==> config.mk <==
export PLATFORM = asap7
export DESIGN_NAME = vga_plotter
export DESIGN_NICKNAME = d
export VERILOG_FILES = /design/src/rtl/scpu_vga_pkg.sv /design/src/rtl/vga_raster_cnt.sv /design/src/rtl/vga_plotter.sv
export SDC_FILE = /design/constraint.sdc
export NUM_CORES = 1
export LEC_CHECK = 0
export BUFFER_PORTS_ARGS = -buffer_cell BUFx3_ASAP7_75t_R
export CAP_MARGIN = 40
export CORE_ASPECT_RATIO = 0.9
export CORE_MARGIN = 1
export CORE_UTILIZATION = 45
export CORNER = BC
export CTS_CLUSTER_SIZE = 14
export DETAILED_ROUTE_END_ITERATION = 7
export GPL_TIMING_DRIVEN = 0
export PLACE_DENSITY = 0.65
export SLEW_MARGIN = 20
export SYNTH_ARGS = -nofsm -noshare
export SYNTH_HDL_FRONTEND = slang
export SYNTH_SLANG_ARGS = --single-unit
==> constraint.sdc <==
# times in ps, capacitances in fF
create_clock -name clk -period 360 [get_ports clk]
set_input_delay 72 -clock clk [delete_from_list [all_inputs] [get_ports clk]]
set_output_delay 72 -clock clk [all_outputs]
set_load 1 [all_outputs]
==> src/rtl/scpu_vga_pkg.sv <==
// scpu_vga_pkg: opcodes, screen limits and plotter state encoding shared by the VGA plotter
package scpu_vga_pkg;
    localparam logic [1:0] OP_PIXEL = 2'b00;
    localparam logic [1:0] OP_HLINE = 2'b01;
    localparam logic [1:0] OP_RECT  = 2'b10;
    localparam logic [1:0] OP_CLEAR = 2'b11;
    localparam int X_MAX = 159;
    localparam int Y_MAX = 119;
    typedef enum logic [1:0] {IDLE, DRAW, FIN} state_e;
endpackage

==> src/rtl/vga_raster_cnt.sv <==
// vga_raster_cnt: x-inner / y-outer raster counter over a clipped window, last flag at (x_end, y_end)
module vga_raster_cnt
    import scpu_vga_pkg::*;
#(
    parameter int XW = 8,
    parameter int YW = 7
) (
    input  logic          clk,
    input  logic          reset,
    input  logic          load_i,
    input  logic          step_i,
    input  logic [XW-1:0] x0_i,
    input  logic [YW-1:0] y0_i,
    input  logic [XW-1:0] x_end_i,
    input  logic [YW-1:0] y_end_i,
    output logic [XW-1:0] x_o,
    output logic [YW-1:0] y_o,
    output logic          last_o
);
    logic [XW-1:0] x_q, x_d, x0_q, x0_d, xe_q, xe_d;
    logic [YW-1:0] y_q, y_d, ye_q, ye_d;
    logic          row_end;

    assign row_end = x_q == xe_q;
    assign last_o  = row_end && y_q == ye_q;
    assign x_o     = x_q;
    assign y_o     = y_q;

    // latch the window on load, otherwise advance one pixel per step wrapping x back to x0
    always_comb begin
        x0_d = load_i ? x0_i : x0_q;
        xe_d = load_i ? x_end_i : xe_q;
        ye_d = load_i ? y_end_i : ye_q;
        x_d  = load_i ? x0_i : step_i ? (row_end ? x0_q : x_q + XW'(1)) : x_q;
        y_d  = load_i ? y0_i : (step_i && row_end) ? y_q + YW'(1) : y_q;
    end

    // counter and window registers
    always_ff @(posedge clk) begin
        if (reset) begin
            x_q  <= '0;
            y_q  <= '0;
            x0_q <= '0;
            xe_q <= '0;
            ye_q <= '0;
        end else begin
            x_q  <= x_d;
            y_q  <= y_d;
            x0_q <= x0_d;
            xe_q <= xe_d;
            ye_q <= ye_d;
        end
    end
endmodule

==> src/rtl/vga_plotter.sv <==
// vga_plotter: rasterises pixel/hline/rect/clear commands into one framebuffer write per clock; `VGA_PLOT_STALL_EN adds plot_stall
module vga_plotter
    import scpu_vga_pkg::*;
#(
    parameter int XW    = 8,
    parameter int YW    = 7,
    parameter int CW    = 3,
    parameter int X_MAX = scpu_vga_pkg::X_MAX,
    parameter int Y_MAX = scpu_vga_pkg::Y_MAX
) (
    input  logic          clk,
    input  logic          reset,
    input  logic          cmd_valid,
    output logic          cmd_ready,
    input  logic [1:0]    cmd_op,
    input  logic [XW-1:0] cmd_x0,
    input  logic [YW-1:0] cmd_y0,
    input  logic [XW-1:0] cmd_w,
    input  logic [YW-1:0] cmd_h,
    input  logic [CW-1:0] cmd_colour,
`ifdef VGA_PLOT_STALL_EN
    input  logic          plot_stall,
`endif
    output logic [XW-1:0] x,
    output logic [YW-1:0] y,
    output logic [CW-1:0] colour,
    output logic          plot,
    output logic          busy,
    output logic          done
);
    localparam logic [XW-1:0] XM = XW'(X_MAX);
    localparam logic [YW-1:0] YM = YW'(Y_MAX);

    state_e        state_q, state_d;
    logic          pv_q, pv_d;
    logic [CW-1:0] colour_q, colour_d;
    logic [XW-1:0] ex0, x_end;
    logic [YW-1:0] ey0, y_end;
    logic [XW:0]   ew, x_sum;
    logic [YW:0]   eh, y_sum;
    logic          accept, empty, stall, fire, load, step, last;

`ifdef VGA_PLOT_STALL_EN
    assign stall = plot_stall;
`else
    assign stall = 1'b0;
`endif

    assign cmd_ready = state_q == IDLE;
    assign busy      = state_q == DRAW;
    assign done      = state_q == FIN;
    assign accept    = cmd_valid && cmd_ready;
    assign plot      = pv_q && !stall;
    assign fire      = plot;
    assign colour    = colour_q;

    // normalise each opcode to an origin and extent, then clip; sums are one bit wider so nothing wraps
    always_comb begin
        ex0   = cmd_op == OP_CLEAR ? '0 : cmd_x0;
        ey0   = cmd_op == OP_CLEAR ? '0 : cmd_y0;
        ew    = cmd_op == OP_PIXEL ? (XW+1)'(1) : cmd_op == OP_CLEAR ? (XW+1)'(X_MAX + 1) : {1'b0, cmd_w};
        eh    = (cmd_op == OP_PIXEL || cmd_op == OP_HLINE) ? (YW+1)'(1) :
                cmd_op == OP_CLEAR ? (YW+1)'(Y_MAX + 1) : {1'b0, cmd_h};
        x_sum = {1'b0, ex0} + ew - (XW+1)'(1);
        y_sum = {1'b0, ey0} + eh - (YW+1)'(1);
        x_end = x_sum > {1'b0, XM} ? XM : x_sum[XW-1:0];
        y_end = y_sum > {1'b0, YM} ? YM : y_sum[YW-1:0];
        empty = ew == '0 || eh == '0 || ex0 > XM || ey0 > YM;
    end

    // command FSM: the first DRAW cycle only fills the pixel register, so plots start one cycle later
    always_comb begin
        state_d  = state_q;
        pv_d     = pv_q;
        colour_d = colour_q;
        load     = 1'b0;
        step     = 1'b0;
        case (state_q)
            IDLE: begin
                pv_d = 1'b0;
                if (accept) begin
                    colour_d = cmd_colour;
                    load     = !empty;
                    state_d  = empty ? FIN : DRAW;
                end
            end
            DRAW: begin
                pv_d    = !(fire && last);
                step    = fire && !last;
                state_d = (fire && last) ? FIN : DRAW;
            end
            FIN: begin
                pv_d    = 1'b0;
                state_d = IDLE;
            end
            default: state_d = IDLE;
        endcase
    end

    // state and output registers
    always_ff @(posedge clk) begin
        if (reset) begin
            state_q  <= IDLE;
            pv_q     <= 1'b0;
            colour_q <= '0;
        end else begin
            state_q  <= state_d;
            pv_q     <= pv_d;
            colour_q <= colour_d;
        end
    end

    vga_raster_cnt #(.XW(XW), .YW(YW)) u_cnt (
        .clk     (clk),
        .reset   (reset),
        .load_i  (load),
        .step_i  (step),
        .x0_i    (ex0),
        .y0_i    (ey0),
        .x_end_i (x_end),
        .y_end_i (y_end),
        .x_o     (x),
        .y_o     (y),
        .last_o  (last)
    );
endmodule

==> run metrics, run 1 <==
outcome=complete, no violations; Area contributors post-synth=DFFHQNx1 (22%), AO21x1 (5.5%), XOR2x2 (4.9%); Clock Path Buffers=2; Internal=0.404 mW; Core Region=about 130 um2; diodes inserted=0; Syn Std Cell Area=58.5 um2; Clock Latency Late Sink=approximately 44 ps; Finished Layout Cells=about 630; Tot GR Track Use=0.0905; switching share of power=0.364; Startpoint Class=input pin; global-route wire length before repair=around 2100 um; routed vias/inst=7.33; WL final=1330 um; IO Pins=60; unrepaired setup endpoints after global routing=no; max cap viols=0; post-route ant nets=0; net count after synthesis=527; clock share of power=0.159; R2R Setup Slk=~77 ps; clk slew on worst S/H paths=approximately 20 ps; post-CTS setup repair buffer count=0; full die area=about 180 um2; Net Switching=around 0.23 mW; Worst setup EP type=flip-flop; maximum vdd drop=between 2 and 3 mV; mean post-synth cell area=0.120 um2; post-CTS resize count=0; DRT Pass-1 Iters=3; Final #Nets=approximately 590; Hold Crit Start=u_cnt.ye_q[6]; WL/cell=~2.1 um; yosys synthesis warning count=1; CP cell instances=BUFx4f -> BUFx3 -> BUFx3 -> AOI21x1 -> OR4x1 -> OA21x2 -> FAx1 -> INVx1 -> FAx1 -> XNOR2x2 -> XNOR2x2 -> OR3x1 -> OA211x2 -> AOI221x1; Final Max Tran Viols=0; slowest cell delay on critical path=approximately 27 ps; reg-to-reg endpoint=u_cnt.y_o[1]; TritonCTS clock tree=built; CP max-delay cell=OA211x2; actual slew at the worst max-slew pin=about 62 ps; pwr dens=9570 mW/mm2; Die Wd=roughly 14 um; worst hold path class=flip-flop to flip-flop; Setup Crit Path Kind=input pin to flip-flop; area grow syn2layout=13.5%; # DRC=0; share of flip-flops with an asynchronous set or reset=0; largest net degree at the start of global routing=14; Die H=around 13 um; DPL Wire Length=around 1100 um; Initial Util=0.463; hold path depth=1; post-layout util=0.526; H-tree depth=2; Primary FF master, synth=DFFHQNx1; total gr overflow=0; worst reg-to-reg path cell count=9; initial DRC count=roughly 110; combinational cell fraction of total power=0.486; setup violators final=0; proportion of layout cells with a drive suffix above 1=0.418; Core Rows=39; CP arrival=359 ps; CTS Buf Count=5; Synth Instances=slightly below 500; clock sink count=44; crit path time final=328 ps; Unique masters post-synth=40; synthesized flop and latch total=44; Worst Hold End=u_cnt.ye_q[6]; RR Startpoint=u_cnt.x_o[4]; Inst Count DP=between 600 and 700; skew final=2.50 ps; sequential share of power=0.355; most area-hungry cell type in the Yosys netlist=DFFHQNx1; post-synthesis sequential area ratio=0.219; Port-buffer cells=57; FMAX=3.05 GHz; final hold violation count=0; routability cong.=0.554; number of global-route vias before repair=4266; Slew HR=0.807; routed vias=approximately 4600; WP data required=391 ps; Synth top area share=0.219; Hold-fix buffers, CTS=0; period utilization=0.912; Pleak=41.8 nW; Root Buffer=BUFx4; CP max FO=10
## flip-flops by register name, summed over array words and instances (netlist names)
register / cells
pv_q: 1
u_cnt.xe_q: 8
state_q: 2
u_cnt.y_o: 7
u_cnt.x0_q: 8
colour: 3
u_cnt.x_o: 8
u_cnt.ye_q: 7
## routing by layer
metal / vias up / wire length (um) / GRT usage / part of all wire
M5: 0 / 31 / 0.0179 / 0.023
M4: 29 / 136 / 0.0263 / 0.10
M1: 1837 / - / - / -
M3: 260 / 598 / 0.172 / 0.45
M2: 2475 / 565 / 0.225 / 0.42
M7: - / 0 / 0 / 0
M6: 0 / 0 / 0 / 0
## stage by stage
step / instance area [um2] / setup WS [ps] / hold WS [ps] / total power, mW / TNS [ps]
2_1_floorplan: 58.5 / 6.25 / 41.5 / 0.484 / 0
6_report: 66.4 / 31.7 / 42.7 / 0.636 / 0
5_1_grt: 66.4 / 22.4 / 44.9 / 0.655 / 0
3_5_place_dp: 65.8 / -13.1 / 42.8 / 0.542 / -100
3_3_place_gp: 65.8 / -10.6 / 42.6 / 0.539 / -84.7
4_1_cts: 66.4 / 32.8 / 43.1 / 0.637 / 0
## how the worst max path moves through the flow
| stage | startpoint | to | slack, ps |
|---|---|---|---|
| final | cmd_op[1] | u_cnt.ye_q[1] | 32 |
| after global routing | cmd_op[1] | u_cnt.ye_q[1] | 22 |
| after CTS | cmd_op[1] | u_cnt.ye_q[1] | 33 |
| after detailed placement | cmd_op[1] | u_cnt.xe_q[3] | -13 |
| after global placement | cmd_op[1] | u_cnt.xe_q[4] | -11 |
| after floorplan | cmd_op[1] | u_cnt.ye_q[2] | 6 |
## kinds of logic (layout without fill, tap and decap cells)
group | Yosys count | after routing | share of synthesized area
adders and majority gates | 12 | 12 | 0.0307
xor gates and xnor gates | 35 | 35 | 0.0962
and+or+nand+nor | 150 | 150 | 0.235
buffers and inverters | 83 | 147 | 0.0783
DFF | 44 | 44 | 0.219
AOI/OAI and AO/OA | 162 | 162 | 0.340
## layout make-up
class	count	area, um2
well taps	78	2.27
multi-input cells	359	41.1
repair buffers	57	4.99
fillers	698	59.8
flip-flops and latches	44	12.8
inverters	59	2.60
clock inverters	2	0.146
clock buffers	5	0.510
plain buffers	24	1.98
## synthesized netlist by cell type (all sizes together), types with 4 or more instances
cell type and instances:
AND3 24, NAND2 23, AND5 4, DFFHQN 44, OAI21 19, OR4 7, AO32 6, AOI21 13
AND2 28, INV 59, XNOR2 17, AOI211 5, AO21 37, NOR2 28, OR3 18, OR2 10
AO221 5, MAJ 9, OA211 18, OA21 27, OA31 5, AO22 9, XOR2 18, BUF 24
AOI221 6
## cell usage in the layout, fill, tap and decap left out, types with 19 or more instances in the layout
cell type and count:
AND2x2 28, AND3x1 24, DFFHQNx1 44, AO21x1 37, INVx1 58, NOR2x1 28, BUFx3 60, NAND2x1 23
OAI21x1 19, OA21x2 27
## critical path: cells and delay by family
family / cells / cell delay (ps)
AND/OR/NAND/NOR: 2 / 48
XOR/XNOR: 2 / 52
AO/OA/AOI/OAI: 4 / 64
buffers and inverters: 4 / 77
adder cells (fa/ha/maj): 2 / 40
## power groups by stage
stage | combinational [mW] | sequential, mW | clock, mW
finish | 0.309 | 0.226 | 0.101
global placement | 0.306 | 0.233 | 0
global route | 0.322 | 0.227 | 0.106
detailed placement | 0.309 | 0.233 | 0
floorplan | 0.253 | 0.231 | 0
CTS | 0.309 | 0.226 | 0.102
No activity file was read; power rests on OpenSTA's default activity.
==> run 2: changes to the inputs <==
--- a/config.mk
+++ b/config.mk
@@ -14,8 +14,10 @@
 export CTS_CLUSTER_SIZE = 14
 export DETAILED_ROUTE_END_ITERATION = 7
 export GPL_TIMING_DRIVEN = 0
-export PLACE_DENSITY = 0.65
+export PLACE_DENSITY = 0.64
 export SLEW_MARGIN = 20
 export SYNTH_ARGS = -nofsm -noshare
 export SYNTH_HDL_FRONTEND = slang
+export SYNTH_HIERARCHICAL = 1
+export SYNTH_MINIMUM_KEEP_SIZE = 0
 export SYNTH_SLANG_ARGS = --single-unit
==> run 2 against run 1 <==
Via count increased by 13%; cell count increased by 14%; wire length rose by 8.3%; sequential share of layout area decreased by 2.2 points; cell area up 13%; first-iteration DRC count rose by 27%; area after synthesis is 15% higher; sequential cell count is the same; register-to-register slack got worse by 31 ps; core utilization is 1.1 points lower.
==> run metrics, run 2 <==
outcome=complete, no violations; crit path time final=338 ps (+9.35 ps); post-route cell area=75.1 um2 (+13%); initial DRC count=133 (+27%); Primary FF master, synth=DFFHQNx1; Area contributors post-synth=DFFHQNx1 (19%), NAND2x1 (7.5%), OA211x2 (5.9%); WL final=1440 um (+8.3%); diodes inserted=0 (unchanged); hold_ws=42.3 ps (-0.357 ps); Unique masters post-synth=47 (+18%); post-CTS setup repair buffer count=0 (unchanged); Syn Std Cell Area=67.4 um2 (+15%); number of global-route vias before repair=4814 (+13%); WL M4=102 um (-25%); RR Startpoint=u_cnt/x_o[5]; H-tree depth=2 (unchanged); IO Pins=60 (unchanged); # DRC=0 (unchanged); total gr overflow=0 (unchanged); Startpoint Class=input pin; DPL Wire Length=1180 um (+8.2%); unrepaired setup endpoints after global routing=no; CP cell instances=BUFx6f -> NAND2x2 -> BUFx2 -> BUFx2 -> NAND2x1 -> FAx1 -> INVx1 -> FAx1 -> XOR2x2 -> XNOR2x2 -> NAND2x1 -> OA31x2 -> AND2x2 -> OA211x2; period utilization=0.938 (+0.0260); full die area=203 um2 (+13%); Worst Hold End=pv_q; Final Max Tran Viols=0 (unchanged); reg-to-reg endpoint=u_cnt/y_o[6]; yosys synthesis warning count=33 (+32); slowest cell delay on critical path=31 ps (+4 ps); mean post-synth cell area=0.117 um2 (-3.2%); Root Buffer=BUFx4; Synth top area share=0.190 (-0.0289); actual slew at the worst max-slew pin=52.0 ps (-9.79 ps); WP data required=395 ps (+5 ps); Clock Latency Late Sink=43 ps (about the same); Port-buffer cells=48 (-16%); global-route wire length before repair=2330 um (+11%); worst hold path class=input pin to flip-flop; Core Region=146 um2 (+15%); setup TNS=0 ps (unchanged); # fillers=814 (+17%); Finished Layout Cells=716 (+14%); largest net degree at the start of global routing=13 (-1); Hold Crit Start=reset; skew final=2.29 ps (-0.206 ps); clk slew on worst S/H paths=19 ps (about the same); Die H=13.6 um (+6.2%); max cap viols=0 (unchanged); Critical Path Start=cmd_op[0]; Synth Instances=578 (+19%); post-synthesis sequential area ratio=0.190 (-0.0289); FMAX=2.96 GHz (-2.8%); share of flip-flops with an asynchronous set or reset=0 (unchanged); clock sink count=44 (unchanged); Die Wd=14.9 um (+6.3%); CP max-delay cell=XOR2x2; routed vias=5209 (+13%); Setup Crit Path Kind=input pin to flip-flop; most common cell in the synthesized netlist=NAND2x1; CP max FO=10 (unchanged); Tot GR Track Use=0.0872 (-0.00333); Slew HR=0.837 (+0.0306); CP arrival=373 ps (+14 ps); Placed Area=74.5 um2 (+13%); most frequent cells in the layout=NAND2x1 (58), INVx1 (54), BUFx3 (48); post-CTS resize count=0 (unchanged); synthesized flop and latch total=44 (unchanged); setup violators final=0 (unchanged); commonest non-fill, non-tap cell in the layout=NAND2x1; net count after synthesis=619 (+17%); routability cong.=0.565 (+2.0%); WL/cell=2.01 um (-5.0%); post-route ant nets=0 (unchanged); most area-hungry cell type in the Yosys netlist=DFFHQNx1; worst setup margin=22.4 ps (-9.35 ps); DR WL M3=685 um (+15%); CTS Buf Count=5 (unchanged); Hold-fix buffers, CTS=0 (unchanged); DRT Pass-1 Iters=4 (+1); worst reg-to-reg path cell count=13 (+4); hold path depth=3 (+2); worst slack, placed=-28.2 ps (-15.1 ps); Core Rows=42 (+7.7%); TritonCTS clock tree=built; Clock Path Buffers=2 (unchanged); proportion of layout cells with a drive suffix above 1=0.434 (+0.0154); Pleak=49.8 nW (+19%); Worst setup EP type=flip-flop; maximum vdd drop=3.10 mV (+20%); M2 WL=622 um (+10%); area grow syn2layout=11.5%; Initial Util=0.462 (-0.00110); pwr dens=9290 mW/mm2 (-2.9%); Final #Nets=674 (+14%); final hold violation count=0 (unchanged); Inst Count DP=710 (+14%); commonest cells in the netlist=NAND2x1 (58), INVx1 (54), DFFHQNx1 (44), AO21x1 (42); R2R Setup Slk=46 ps (-31 ps); routed vias/inst=7.28 (-0.70%)
[run 2: how the worst max path moves through the flow]
stage                    endpoint  slack (ps)  cells past startpoint
floorplan           u_cnt/ye_q[3]          -7                     16
global placement    u_cnt/ye_q[3]         -25                     14
detailed placement  u_cnt/ye_q[3]         -28                     14
CTS                 u_cnt/ye_q[3]          23                     14
global route        u_cnt/ye_q[3]          15                     14
finish              u_cnt/ye_q[3]          22                     14
[run 2: cell type report]
| type | instances | area (um2) | area share |
|---|---|---|---|
| Multi-Input combinational cell | 439 | 48.3 | 0.644 |
| Tap cell | 84 | 2.45 | 0.0326 |
| Clock inverter | 1 | 0.0729 | 0.000971 |
| Timing Repair Buffer | 48 | 4.20 | 0.0559 |
| Inverter | 54 | 2.36 | 0.0315 |
| Sequential cell | 44 | 12.8 | 0.171 |
| Buffer | 41 | 4.34 | 0.0579 |
| Clock buffer | 5 | 0.510 | 0.00679 |
[run 2: critical path: cells and delay by family]
family,cells,cell delay (ps)
and+or+nand+nor,4,62
xor gates and xnor gates,2,57
adders and majority gates,2,46
buffers and inverters,4,84
AOI/OAI and AO/OA,2,45
[run 2: power by group]
| part | leakage, nW | switching [mW] | internal [mW] |
|---|---|---|---|
| logic | 42.2 | 0.173 | 0.197 |
| registers | 7.14 | 0.0212 | 0.212 |
| clock network | 0.429 | 0.0593 | 0.0351 |
[run 2: per-layer routing]
layer / global-route usage / vias up
M1: - / 2106
M2: 0.209 / 2818
M3: 0.176 / 247
M4: 0.0177 / 36
M5: 0.0190 / 2
M6: 0 / 0
M7: 0 / -
[run 2: per-stage QoR]
stage               utilization  total power [mW]
global route              0.515             0.720
detailed placement        0.511             0.610
CTS                       0.515             0.699
finish                    0.515             0.698
global placement          0.511             0.607
floorplan                     -             0.553
[run 2: cells by family after synthesis]
| kind of cell | share of synthesized area |
|---|---|
| xor gates and xnor gates | 0.0969 |
| AOI/OAI and AO/OA | 0.303 |
| adders and majority gates | 0.0208 |
| DFF | 0.190 |
| buffers and inverters | 0.0922 |
| and+or+nand+nor | 0.297 |
==> run 3: changes to the inputs <==
--- a/config.mk
+++ b/config.mk
@@ -11,10 +11,11 @@
 export CORE_MARGIN = 1
 export CORE_UTILIZATION = 45
 export CORNER = BC
+export CTS_CLUSTER_DIAMETER = 20
 export CTS_CLUSTER_SIZE = 14
 export DETAILED_ROUTE_END_ITERATION = 7
 export GPL_TIMING_DRIVEN = 0
-export PLACE_DENSITY = 0.64
+export PLACE_DENSITY = 0.74
 export SLEW_MARGIN = 20
 export SYNTH_ARGS = -nofsm -noshare
 export SYNTH_HDL_FRONTEND = slang
==> run 3 against run 2 <==
Maximum frequency is 0.48% higher; largest power group unchanged; via count is 2.3% higher; wire length is 1.2% lower; sequential power hardly changed; combinational power hardly changed; hold slack worse by 0.26 ps.
==> run metrics, run 3 (synthesis gave the netlist of run 2 again) <==
H-tree depth=2 (unchanged); routed vias/inst=7.43 (+2.1%); Hold Crit Start=reset; commonest non-fill, non-tap cell in the layout=NAND2x1; Final Max Tran Viols=0 (unchanged); initial DRC count=122 (-8.3%); setup violators final=0 (unchanged); max cap viols=0 (unchanged); TritonCTS clock tree=built; post-route cell area=75.2 um2 (about the same); reg-to-reg endpoint=u_cnt/y_o[6]; worst hold path class=input pin to flip-flop; final hold violation count=0 (unchanged); Core Region=146 um2 (unchanged); Top Usage Layer GRT=M2; RR Startpoint=u_cnt/x_o[0]; clk slew on worst S/H paths=20 ps (about the same); Die Wd=14.9 um (unchanged); Placed Area=74.5 um2 (unchanged); Final #Nets=674 (unchanged); Hold-fix buffers, CTS=0 (unchanged); Die H=13.6 um (unchanged); Finished Layout Cells=717 (+0.14%); FMAX=2.98 GHz (+0.48%); pwr dens=9340 mW/mm2 (+0.53%); CP max FO=10 (unchanged); Power Total=0.702 mW (+0.62%); outcome=complete, no violations; R2R Setup Slk=42 ps (-4 ps); full die area=203 um2 (unchanged); CP arrival=371 ps (-2 ps); skew final=2.81 ps (+0.514 ps); global-route wire length before repair=2330 um (+0.17%); GR Layer Usage M4=0.0150 (-0.00270); WP data required=395 ps (about the same); DRT Pass-1 Iters=4 (unchanged); DPL Wire Length=1160 um (-1.2%); WL final=1420 um (-1.2%); Worst Hold End=pv_q; area grow syn2layout=11.6% (about the same); total gr overflow=0 (unchanged); IO Pins=60 (unchanged); Clock Latency Late Sink=43 ps (about the same); diodes inserted=0 (unchanged); M2 WL=588 um (-5.5%); period utilization=0.933 (-0.00452); Startpoint Class=input pin; largest net degree at the start of global routing=14 (+1); # fillers=774 (-4.9%); post-route ant nets=0 (unchanged); most frequent cells in the layout=NAND2x1 (58), INVx1 (54), BUFx3 (48); GR M3 Demand/Resource=0.170 (-0.00553); unrepaired setup endpoints after global routing=no; Core Rows=42 (unchanged); DR WL M3=661 um (-3.5%); Multi-input gate area=48.3 um2 (unchanged); Setup Crit Path Kind=input pin to flip-flop; setup TNS=0 ps (unchanged); Tot GR Track Use=0.0862 (-0.00103); hold path depth=3 (unchanged); register area=12.8 um2 (unchanged); clock sink count=44 (unchanged); Inst Count DP=710 (unchanged); M2 Use GR=0.211 (+0.00269); proportion of layout cells with a drive suffix above 1=0.434 (+0.000895); post-CTS setup repair buffer count=0 (unchanged); worst reg-to-reg path cell count=13 (unchanged); actual slew at the worst max-slew pin=52.9 ps (+0.813 ps); Root Buffer=BUFx4; routability cong.=0.554 (-1.9%); number of global-route vias before repair=4895 (+1.7%); Initial Util=0.462 (unchanged); WL M4=141 um (+38%); CTS Buf Count=5 (unchanged); post-CTS resize count=0 (unchanged); # DRC=0 (unchanged); routed vias=5328 (+2.3%); maximum vdd drop=2.72 mV (-12%); Worst setup EP type=flip-flop; WL/cell=1.99 um (-1.3%); Port-buffer cells=48 (unchanged); crit path time final=336 ps (-1.63 ps); Slew HR=0.835 (-0.00254); Pleak=49.8 nW (about the same); Clock Path Buffers=2 (unchanged)
[run 3: cell types whose count changed in the layout (fill, tap and decap cells not counted), sizes merged]
cell  change
INV       +1
[run 3: cell type report]
cell class / count / share of cell area
multi-input cells: 439 / 0.643
flip-flops and latches: 44 / 0.171
plain buffers: 41 / 0.0578
repair buffers: 48 / 0.0559
well taps: 84 / 0.0326
inverters: 54 / 0.0314
clock buffers: 5 / 0.00679
clock inverters: 2 / 0.00194
[run 3: routing by layer]
| layer | vias to the layer above | part of all wire |
|---|---|---|
| M2 | 2876 | 0.41 |
| M5 | 0 | 0.022 |
| M6 | 0 | 0 |
| M1 | 2106 | - |
| M3 | 315 | 0.46 |
| M7 | - | 0 |
| M4 | 31 | 0.099 |
[run 3: how the worst max path moves through the flow]
stage,start,endpoint,cells after the start
3_3_place_gp,cmd_op[0],u_cnt/ye_q[3],14
2_1_floorplan,cmd_op[1],u_cnt/ye_q[3],16
3_5_place_dp,cmd_op[0],u_cnt/ye_q[3],14
5_1_grt,cmd_op[0],u_cnt/ye_q[3],14
6_report,cmd_op[0],u_cnt/ye_q[3],14
4_1_cts,cmd_op[0],u_cnt/ye_q[3],14
[run 3: worst max-delay path, cell delays in order]
cell,delay (ps)
BUFx6f,13
NAND2x2,23
BUFx2,29
BUFx2,27
NAND2x1,12
FAx1,23
INVx1,15
FAx1,24
XOR2x2,31
XNOR2x2,26
NAND2x1,9
OA31x2,27
AND2x2,17
OA211x2,18
[run 3: stage by stage]
stage / setup WS (ps) / hold WS [ps] / utilization
floorplan: -6.70 / 46.0 / -
global placement: -24.3 / 47.7 / 0.511
detailed placement: -28.0 / 48.2 / 0.511
CTS: 22.3 / 41.9 / 0.516
global route: 11.8 / 41.3 / 0.516
finish: 24.0 / 42.1 / 0.516
[run 3: report_power, final]
part	switching, mW	leakage [nW]	total, mW	internal (mW)
logic	0.173	42.2	0.369	0.197
registers	0.0216	7.14	0.233	0.212
clock network	0.0626	0.478	0.0991	0.0365
